<file path="config.mk">
export PLATFORM = ihp-sg13g2
export DESIGN_NAME = voice_alloc
export DESIGN_NICKNAME = d
export VERILOG_FILES = /design/src/rtl/voice_alloc.sv
export SDC_FILE = /design/constraint.sdc
export NUM_CORES = 2
export LEC_CHECK = 0
export ABC_AREA = 1
export BUFFER_PORTS_ARGS = -buffer_cell sg13g2_buf_2
export CAP_MARGIN = 10
export CORE_MARGIN = 25
export CORE_UTILIZATION = 58
export DETAILED_ROUTE_END_ITERATION = 10
export PLACE_DENSITY = 0.87
export SETUP_SLACK_MARGIN = 0.02
export SLEW_MARGIN = 20
export SYNTH_ARGS = -nofsm -noshare
export SYNTH_HDL_FRONTEND = slang
export SYNTH_SLANG_ARGS = --single-unit
</file>
<file path="constraint.sdc">
create_clock -name clk32 -period 3.95 [get_ports clk32]
set_input_delay 0.79 -clock clk32 [delete_from_list [all_inputs] [get_ports clk32]]
set_output_delay 0.79 -clock clk32 [all_outputs]
set_load 0.05 [all_outputs]
</file>
<file path="src/rtl/voice_alloc.sv">
// Voice allocation scheduler: scans a shadow voice table once per MIDI event,
// picks retrigger / free / steal target and issues one voice-RAM write command.
module voice_alloc #(
    parameter int unsigned NUM_VOICES = 32,
    parameter int unsigned VOICE_W    = 5
) (
    input  logic               clk32,
    input  logic               rst,
    input  logic               ev_valid,
    output logic               ev_ready,
    input  logic               ev_on,
    input  logic [6:0]         ev_note,
    input  logic [3:0]         ev_channel,
    input  logic [6:0]         ev_velocity,
    input  logic               rel_valid,
    input  logic [VOICE_W-1:0] rel_voice,
    output logic               wr_valid,
    input  logic               wr_ready,
    output logic [1:0]         wr_kind,
    output logic [VOICE_W-1:0] wr_voice,
    output logic [6:0]         wr_note,
    output logic [3:0]         wr_channel,
    output logic [6:0]         wr_velocity,
    output logic [VOICE_W:0]   active_count,
    output logic [7:0]         steal_count,
    output logic [7:0]         miss_count
);

    typedef enum logic [1:0] {S_IDLE, S_SCAN, S_DECIDE, S_ISSUE} state_e;
    typedef enum logic [1:0] {K_START = 2'd0, K_RELEASE = 2'd1, K_STEAL = 2'd2} kind_e;

    localparam logic [VOICE_W-1:0] LAST_IDX = VOICE_W'(NUM_VOICES - 1);

    state_e               state_q, state_d;
    logic [VOICE_W-1:0]   idx_q, idx_d;

    logic                 ev_on_q, ev_on_d;
    logic [6:0]           ev_note_q, ev_note_d;
    logic [3:0]           ev_channel_q, ev_channel_d;
    logic [6:0]           ev_velocity_q, ev_velocity_d;

    logic                 match_found_q, match_found_d;
    logic [VOICE_W-1:0]   match_idx_q, match_idx_d;
    logic                 free_found_q, free_found_d;
    logic [VOICE_W-1:0]   free_idx_q, free_idx_d;
    logic                 rel_found_q, rel_found_d;
    logic [VOICE_W-1:0]   rel_idx_q, rel_idx_d;
    logic [7:0]           rel_age_q, rel_age_d;
    logic                 held_found_q, held_found_d;
    logic [VOICE_W-1:0]   held_idx_q, held_idx_d;
    logic [7:0]           held_age_q, held_age_d;

    kind_e                kind_q, kind_d;
    logic [VOICE_W-1:0]   voice_q, voice_d;

    logic [NUM_VOICES-1:0] used_q, used_d;
    logic [NUM_VOICES-1:0] releasing_q, releasing_d;
    logic [6:0]           note_q    [NUM_VOICES];
    logic [6:0]           note_d    [NUM_VOICES];
    logic [3:0]           channel_q [NUM_VOICES];
    logic [3:0]           channel_d [NUM_VOICES];
    logic [7:0]           stamp_q   [NUM_VOICES];
    logic [7:0]           stamp_d   [NUM_VOICES];
    logic [7:0]           seq_q, seq_d;

    logic [VOICE_W:0]     active_count_q, active_count_d;
    logic [7:0]           steal_count_q, steal_count_d;
    logic [7:0]           miss_count_q, miss_count_d;

    logic [7:0]           scan_age;
    logic                 scan_hit;

    assign ev_ready     = (state_q == S_IDLE) && !rst;
    assign wr_valid     = (state_q == S_ISSUE);
    assign wr_kind      = kind_q;
    assign wr_voice     = voice_q;
    assign wr_note      = ev_note_q;
    assign wr_channel   = ev_channel_q;
    assign wr_velocity  = ev_velocity_q;
    assign active_count = active_count_q;
    assign steal_count  = steal_count_q;
    assign miss_count   = miss_count_q;

    always_comb begin
        state_d       = state_q;
        idx_d         = idx_q;
        ev_on_d       = ev_on_q;
        ev_note_d     = ev_note_q;
        ev_channel_d  = ev_channel_q;
        ev_velocity_d = ev_velocity_q;
        match_found_d = match_found_q;
        match_idx_d   = match_idx_q;
        free_found_d  = free_found_q;
        free_idx_d    = free_idx_q;
        rel_found_d   = rel_found_q;
        rel_idx_d     = rel_idx_q;
        rel_age_d     = rel_age_q;
        held_found_d  = held_found_q;
        held_idx_d    = held_idx_q;
        held_age_d    = held_age_q;
        kind_d        = kind_q;
        voice_d       = voice_q;
        used_d        = used_q;
        releasing_d   = releasing_q;
        note_d        = note_q;
        channel_d     = channel_q;
        stamp_d       = stamp_q;
        seq_d         = seq_q;
        steal_count_d = steal_count_q;
        miss_count_d  = miss_count_q;

        scan_age = seq_q - stamp_q[idx_q];
        scan_hit = used_q[idx_q] && (note_q[idx_q] == ev_note_q) &&
                   (channel_q[idx_q] == ev_channel_q) && (ev_on_q || !releasing_q[idx_q]);

        // Envelope-done clears come first so a same-cycle table write overrides them.
        if (rel_valid && releasing_q[rel_voice] &&
            !((state_q == S_ISSUE) && (rel_voice == voice_q))) begin
            used_d[rel_voice]      = 1'b0;
            releasing_d[rel_voice] = 1'b0;
        end

        unique case (state_q)
            S_IDLE: begin
                if (ev_valid && ev_ready) begin
                    ev_on_d       = ev_on;
                    ev_note_d     = ev_note;
                    ev_channel_d  = ev_channel;
                    ev_velocity_d = ev_velocity;
                    idx_d         = '0;
                    match_found_d = 1'b0;
                    free_found_d  = 1'b0;
                    rel_found_d   = 1'b0;
                    held_found_d  = 1'b0;
                    state_d       = S_SCAN;
                end
            end
            S_SCAN: begin
                if (scan_hit && !match_found_q) begin
                    match_found_d = 1'b1;
                    match_idx_d   = idx_q;
                end
                if (!used_q[idx_q] && !free_found_q) begin
                    free_found_d = 1'b1;
                    free_idx_d   = idx_q;
                end
                // Strict greater-than keeps the lower index on equal age.
                if (used_q[idx_q] && releasing_q[idx_q] &&
                    (!rel_found_q || (scan_age > rel_age_q))) begin
                    rel_found_d = 1'b1;
                    rel_idx_d   = idx_q;
                    rel_age_d   = scan_age;
                end
                if (used_q[idx_q] && !releasing_q[idx_q] &&
                    (!held_found_q || (scan_age > held_age_q))) begin
                    held_found_d = 1'b1;
                    held_idx_d   = idx_q;
                    held_age_d   = scan_age;
                end
                idx_d = idx_q + VOICE_W'(1);
                if (idx_q == LAST_IDX) begin
                    state_d = S_DECIDE;
                end
            end
            S_DECIDE: begin
                if (ev_on_q) begin
                    state_d = S_ISSUE;
                    if (match_found_q) begin
                        kind_d  = K_START;
                        voice_d = match_idx_q;
                    end else if (free_found_q) begin
                        kind_d  = K_START;
                        voice_d = free_idx_q;
                    end else if (rel_found_q) begin
                        kind_d  = K_STEAL;
                        voice_d = rel_idx_q;
                    end else begin
                        kind_d  = K_STEAL;
                        voice_d = held_idx_q;
                    end
                end else if (match_found_q) begin
                    kind_d  = K_RELEASE;
                    voice_d = match_idx_q;
                    state_d = S_ISSUE;
                end else begin
                    if (miss_count_q != 8'hFF) begin
                        miss_count_d = miss_count_q + 8'd1;
                    end
                    state_d = S_IDLE;
                end
            end
            S_ISSUE: begin
                if (wr_ready) begin
                    if (kind_q == K_RELEASE) begin
                        releasing_d[voice_q] = 1'b1;
                    end else begin
                        used_d[voice_q]      = 1'b1;
                        releasing_d[voice_q] = 1'b0;
                        note_d[voice_q]      = ev_note_q;
                        channel_d[voice_q]   = ev_channel_q;
                        stamp_d[voice_q]     = seq_q;
                        seq_d                = seq_q + 8'd1;
                        if ((kind_q == K_STEAL) && (steal_count_q != 8'hFF)) begin
                            steal_count_d = steal_count_q + 8'd1;
                        end
                    end
                    state_d = S_IDLE;
                end
            end
            default: state_d = S_IDLE;
        endcase
    end

    always_comb begin
        active_count_d = '0;
        for (int unsigned i = 0; i < NUM_VOICES; i++) begin
            active_count_d = active_count_d + (VOICE_W + 1)'(used_q[i]);
        end
    end

    always_ff @(posedge clk32) begin
        if (rst) begin
            state_q        <= S_IDLE;
            idx_q          <= '0;
            ev_on_q        <= 1'b0;
            ev_note_q      <= '0;
            ev_channel_q   <= '0;
            ev_velocity_q  <= '0;
            match_found_q  <= 1'b0;
            match_idx_q    <= '0;
            free_found_q   <= 1'b0;
            free_idx_q     <= '0;
            rel_found_q    <= 1'b0;
            rel_idx_q      <= '0;
            rel_age_q      <= '0;
            held_found_q   <= 1'b0;
            held_idx_q     <= '0;
            held_age_q     <= '0;
            kind_q         <= K_START;
            voice_q        <= '0;
            used_q         <= '0;
            releasing_q    <= '0;
            note_q         <= '{default: '0};
            channel_q      <= '{default: '0};
            stamp_q        <= '{default: '0};
            seq_q          <= '0;
            active_count_q <= '0;
            steal_count_q  <= '0;
            miss_count_q   <= '0;
        end else begin
            state_q        <= state_d;
            idx_q          <= idx_d;
            ev_on_q        <= ev_on_d;
            ev_note_q      <= ev_note_d;
            ev_channel_q   <= ev_channel_d;
            ev_velocity_q  <= ev_velocity_d;
            match_found_q  <= match_found_d;
            match_idx_q    <= match_idx_d;
            free_found_q   <= free_found_d;
            free_idx_q     <= free_idx_d;
            rel_found_q    <= rel_found_d;
            rel_idx_q      <= rel_idx_d;
            rel_age_q      <= rel_age_d;
            held_found_q   <= held_found_d;
            held_idx_q     <= held_idx_d;
            held_age_q     <= held_age_d;
            kind_q         <= kind_d;
            voice_q        <= voice_d;
            used_q         <= used_d;
            releasing_q    <= releasing_d;
            note_q         <= note_d;
            channel_q      <= channel_d;
            stamp_q        <= stamp_d;
            seq_q          <= seq_d;
            active_count_q <= active_count_d;
            steal_count_q  <= steal_count_d;
            miss_count_q   <= miss_count_d;
        end
    end

endmodule

</file>
## Word-level counts from Yosys, hierarchy flattened

Cells that the tools add are included.

- Bits in registers: 775
- Bits of input ports: 29

- Add/sub/neg operators: 36
- $lt $le $gt $ge: 10
- Eq/ne operators: 18
- Muxes and demuxes: 62
- Bitwise operators: 12
- Reductions and logical operators: 47

Operator list:

| kind | number |
|---|---|
| bitwise mux 256 bit | 1 |
| 2-to-1 mux 32 bit | 8 |
| bitwise mux 224 bit | 1 |
| adder 6 x 1 -> 6 bit | 26 |
| bitwise mux 128 bit | 1 |
| bitwise AND 32 bit | 3 |
| inverter 32 bit | 2 |
| OR 32 bit | 2 |
| binary-select mux 8 bit (select 5 bit) | 1 |
| demux 8 bit (select 5 bit) | 1 |
| binary-select mux 7 bit (select 5 bit) | 1 |
| demux 7 bit (select 5 bit) | 1 |
| 2-to-1 mux 5 bit | 6 |
| adder 8 x 1 -> 8 bit (second input constant) | 3 |
| 2-to-1 mux 8 bit | 3 |
| 2-to-1 mux 7 bit | 3 |
| binary-select mux 4 bit (select 5 bit) | 1 |
| demux 4 bit (select 5 bit) | 1 |
| logical AND 1 bit | 18 |
| < comparator 5 x 6 -> 1 bit (second input constant) | 3 |
| 2-to-1 mux 2 bit | 9 |
| AND reduction 3 bit | 6 |
| > comparator 8 bit | 2 |
| != test 8 bit (second input constant) | 2 |
| other kinds (33) | 80 |

## Depth between registers and ports, before layout

- Depth after elaboration: 31
- Depth in mapped cells: 32
- Gate-level depth less buffers: 30

## Worst setup path before layout

Ideal clock, no wire load.

- Path kind: reg-to-reg
- Start: register idx_q[0]
- End: register rel_idx_q[1]
- Setup time: 118 ps
- Arrival time: 2278 ps
- Required time: 3832 ps
- Path slack: 1554 ps
- Cell stages (with the launch flop): 30
- Buffers on the path: 9
- Cells stage by stage: dfrbpq_1 -> buf_16 -> nor2_2 -> buf_8 -> buf_16 -> buf_16 -> buf_16 -> a221oi_1 -> o21ai_1 -> nand3_1 -> o21ai_1 -> a21oi_1 -> xnor2_1 -> inv_1 -> o21ai_1 -> nand2_1 -> nand2_1 -> nand2_2 -> and2_1 -> buf_2 -> nor2_1 -> a21oi_2 -> nand2_1 -> nand2_2 -> buf_8 -> nand3_1 -> buf_4 -> buf_8 -> nor2b_1 -> nor2_1

- Cells in the longest elaborated chain, start to end: 9

Ends and longest elaborated chain:

| what | RTL line | RTL |
|---|---|---|
| start, declared | 35 | `logic [VOICE_W-1:0] idx_q, idx_d;` |
| start signal, assigned | 252 | `idx_q <= idx_d;` |
| inverter 5 -> 6 bit (implied by the code) | 112 | `scan_age = seq_q - stamp_q[idx_q];` |
| binary-select mux 8 bit (select 5 bit) | 112 |  |
| 2-to-1 mux 8 bit (implied by the code) (2 in series) | 112 |  |
| subtractor 8 bit | 112 |  |
| > comparator 8 bit | 149 | `(!rel_found_q \|\| (scan_age > rel_age_q))) begin` |
| logical OR 1 bit | 149 |  |
| logical AND 1 bit * | 148 | `if (used_q[idx_q] && releasing_q[idx_q] &&` |
| AND reduction 2 bit (no source line) * | -- |  |
| end signal, assigned | 262 | `rel_idx_q <= rel_idx_d;` |
| end, declared | 47 | `logic [VOICE_W-1:0] rel_idx_q, rel_idx_d;` |

Every way passes the cells marked *; elsewhere a longest branch is shown, timed or not. The select of a mux whose other input is x is not followed.
A chain may end at the register's enable or synchronous reset.

## Worst setup path after layout

- Start: register idx_q[0]
- End: register match_idx_q[0]

- Cells in the longest elaborated chain, start to end: 10

Ends and longest elaborated chain:

| what | RTL line | RTL |
|---|---|---|
| inverter 5 -> 6 bit (implied by the code) | 113, 114 |  |
| binary-select mux 7 bit (select 5 bit) | 113 | `scan_hit = used_q[idx_q] && (note_q[idx_q] == ev_note_q) &&` |
| 2-to-1 mux 7 bit (implied by the code) (2 in series) | 113 |  |
| == test 7 bit | 113 |  |
| logical AND 1 bit (2 in series) | 113 |  |
| logical AND 1 bit | 114 | `(channel_q[idx_q] == ev_channel_q) && (ev_on_q \|\| !releasing_q[idx_q]);` |
| logical AND 1 bit | 139 | `if (scan_hit && !match_found_q) begin` |
| AND reduction 2 bit (no source line) | -- |  |
| end signal, assigned | 258 | `match_idx_q <= match_idx_d;` |
| end, declared | 43 | `logic [VOICE_W-1:0] match_idx_q, match_idx_d;` |

Several ways; a longest one is shown, not always the timed one. The select of a mux whose other input is x is not followed.

==> metrics <==
Data arrival, critical path=3.83 ns; Distinct cells, synth=34; number of well taps=0; final total negative setup slack=0 ns; fraction of layout cells with a size suffix above 1=5.30%; relative contribution of sequential cells to total power=56.7%; pin count of the biggest net entering global routing=17; Total GRT Usage=14.0%; Initial DRT Pass Iterations=5; worst setup slack for register-to-register paths=0.37 ns; Crit. End Element=flop; I/O pin total=78; total of flip-flops plus latches after synthesis=775; final critical-path required period=3.58 ns; total clock buffers created by CTS=114; share of the clock period used by the worst path=90.7%; Post CTS Setup Buffer Count=0; part of the power in combinational logic=5.3%; Int Power=15700 uW; floorplan die height=402 um; terminating pin of the worst hold path=wr_velocity[4]$_SDFFE_PP0P_; Wirelength per Cell=31.0 um; clock slew seen by the registers of the worst setup and hold paths=0.03 ns; Clk Latency, worst-skew pair=0.37 ns; start point of the worst min-delay path=wr_velocity[4]$_SDFFE_PP0P_; Post-DRT Antenna Nets=0; final weighted congestion in routability-driven placement=0.552; Critical Path Fanout Max=8; synthesized cell area=0.0720 sq mm; proportion of netlist area held by the largest area contributor=52.7%; clock tree from TritonCTS=built; Std-Cell Rows=92; Metal2 Wirelength=83200 um; setup repair after global routing missed its margin=no; summed area of non-filler cells in the final layout=0.0844 sq mm; # clock sinks=775; endpoints failing setup=0; post-synthesis cell count=4694; pins over their fanout limit=1; Placeable Area=0.122 sq mm; Peak VDD IR=5.04 mV; Diodes inserted=0; violations in the final reports=fanout limit; Max Transition Viols Final=0; placed standard-cell area=0.0785 sq mm; Post-DP HPWL=133000 um; Max Buffers Root-to-Sink=3; sequential area share after synthesis=52.7%; critical register-to-register path startpoint=idx_q[0]$_SDFFE_PP0P_; count of vias placed by the detailed router=38988; slew of the pin with the lowest slew margin=0.730 ns; cell depth of the worst min-delay path=2; Register Area=0.0380 sq mm; net count reported at finish=5812; die footprint=0.162 sq mm; headroom to the max-slew limit=70.9%; endpoint of the worst register-to-register path=match_idx_q[0]$_SDFFE_PP0P_; post-cts resize count=0; Worst Reg2Reg Path Length in Cells=21; area used by multi-input combinational logic=0.0274 sq mm; Area Overhead vs Synth=17.2%; die span in x=402 um; Yosys warnings=1; power density over the cells=223 mW/mm^2; Maximum Capacitance Violations=0; initial core utilization=58.9%; total of buffers placed on input and output ports=77; number of vias per cell=6.73; antenna violations before repair=0; vias in the first global route=36099; startpoint type of the worst setup path=flop; top_reg_cell synth=sg13g2_dfrbpq_1; leftover overflow at the end of global routing=0; cell type with the largest total area after synthesis=sg13g2_dfrbpq_1; Leakage=2.89 uW; routed wire length on Metal3=77600 um; outcome=finished, violations left; Worst Hold Class=flop to flop; top post-synthesis cells by area=sg13g2_dfrbpq_1 53%, sg13g2_a21oi_1 12%, sg13g2_o21ai_1 10%; number of violations reported at the end of detailed-routing iteration 0=3834; Setup Skew=0.0258 ns; wire length of the first global-routing pass=267000 um; net switching power of the design=3170 uW; share of power burned in the clock network=38.0%; wire length on Metal4=18200 um; final wirelength=180000 um; cts hold-fix bufs=0; max frequency=279 MHz; required time of the critical path=4.20 ns; Worst Path Class, Setup=flop to flop; number of remaining DRC errors=0; clock root buffer master=sg13g2_buf_16; CTS H-tree depth=4; Filler Cells Inserted=5494; final-report hold violation count=0; Sw Share=16.8%; final design utilization=69.0%; average size of a mapped cell=15.3 sq um
flip-flops by register name, summed over array words and instances, names as in the netlist, 6 cells and up:
name and flops:
stamp_q 256, steal_count 8, used_q 32, miss_count 8
active_count 6, wr_note 7, seq_q 8, wr_velocity 7
channel_q 128, releasing_q 32, note_q 224, rel_age_q 8
held_age_q 8
power groups by stage:
stage	logic [uW]	registers, uW	clock network, uW
final	1000	10700	7160
after global routing	1090	10700	7380
after CTS	950	10700	7110
after detailed placement	933	10800	0
after global placement	910	10800	0
after floorplan	678	10800	0
how the worst max path moves through the flow:
stage,start,endpoint,slack (ns),cells past startpoint
CTS,idx_q[0]$_SDFFE_PP0P_,match_idx_q[0]$_SDFFE_PP0P_,0.44,21
global route,idx_q[0]$_SDFFE_PP0P_,rel_age_q[0]$_SDFFE_PP0P_,0.17,27
detailed placement,idx_q[0]$_SDFFE_PP0P_,match_idx_q[0]$_SDFFE_PP0P_,0.51,20
finish,idx_q[0]$_SDFFE_PP0P_,match_idx_q[0]$_SDFFE_PP0P_,0.37,21
global placement,idx_q[0]$_SDFFE_PP0P_,match_idx_q[0]$_SDFFE_PP0P_,0.62,21
floorplan,idx_q[0]$_SDFFE_PP0P_,rel_idx_q[1]$_SDFFE_PP0P_,1.55,29
per-layer routing:
layer / part of all wire [%] / global-route usage, % / vias up
Metal1: - / - / 18142
Metal2: 46 / 34.2 / 18119
Metal3: 43 / 21.8 / 2644
Metal4: 10 / 1.43 / 83
Metal5: 0.37 / 0.0652 / -
placed cells by master (no fill, tap or decap), types with 44 or more instances in the layout:
cell and n:
sg13g2_inv_1 370, sg13g2_o21ai_1 823, sg13g2_nor2_1 96, sg13g2_buf_1 575, sg13g2_dfrbpq_1 775, sg13g2_nor3_1 85, sg13g2_a22oi_1 112, sg13g2_a21oi_1 950
sg13g2_buf_2 115, sg13g2_tiehi 775, sg13g2_nand3_1 370, sg13g2_xnor2_1 44, sg13g2_nand2_1 402, sg13g2_buf_16 129
cell type report:
| type | instances | share of cell area, % |
|---|---|---|
| clock buffer | 129 | 6.93 |
| timing repair buffer | 700 | 6.38 |
| sequential | 775 | 45.0 |
| tie | 775 | 6.67 |
| clock inverter | 1 | 0.00645 |
| inverter | 379 | 2.50 |
| multi-input combinational | 3038 | 32.5 |
synthesized netlist by cell type (all sizes together) (13+ instances only):
library cell,n
a21oi,957
o21ai,823
dfrbpq,775
buf,501
nand2,430
inv,379
nand3,370
a22oi,112
nor2,99
nor3,85
xnor2,44
nand2b,29
nor2b,25
a221oi,19
nand4,13
worst max-delay path: stages (launching register included):
cell and delay, ns:
sg13g2_dfrbpq_1 0.37, sg13g2_nand2_2 0.24, sg13g2_inv_8 0.05, sg13g2_buf_1 0.16
sg13g2_buf_2 0.20, sg13g2_buf_1 0.23, sg13g2_buf_2 0.20, sg13g2_buf_1 0.16
sg13g2_buf_1 0.20, sg13g2_a21oi_1 0.10, sg13g2_nand3_1 0.06, sg13g2_nand3_1 0.10
sg13g2_nand3_1 0.11, sg13g2_nand2_1 0.09, sg13g2_xnor2_1 0.17, sg13g2_nand4_1 0.16
sg13g2_nor4_1 0.23, sg13g2_nand2b_1 0.19, sg13g2_buf_1 0.17, sg13g2_buf_1 0.14
sg13g2_o21ai_1 0.10, sg13g2_a21oi_1 0.05
metrics by stage:
| stage | worst slack (ns) | total power [uW] | cells | hold slack (ns) |
|---|---|---|---|---|
| floorplan | 1.55 | 11500 | 5468 | 0.260 |
| global placement | 0.615 | 11700 | 5667 | 0.276 |
| detailed placement | 0.505 | 11700 | 5667 | 0.280 |
| CTS | 0.436 | 18800 | 5797 | 0.288 |
| global route | 0.172 | 19200 | 5797 | 0.297 |
| finish | 0.367 | 18900 | 5797 | 0.287 |
cell families after synthesis:
group	after synthesis	synth area share [%]
compound gates	1913	24.6
xor+xnor	51	1.03
buf+inv	880	9.16
flops	775	52.7
mux	5	0.126
other cells	1	0.0101
simple gates	1069	12.4
Note: power is estimated with default switching activity, not from simulation.
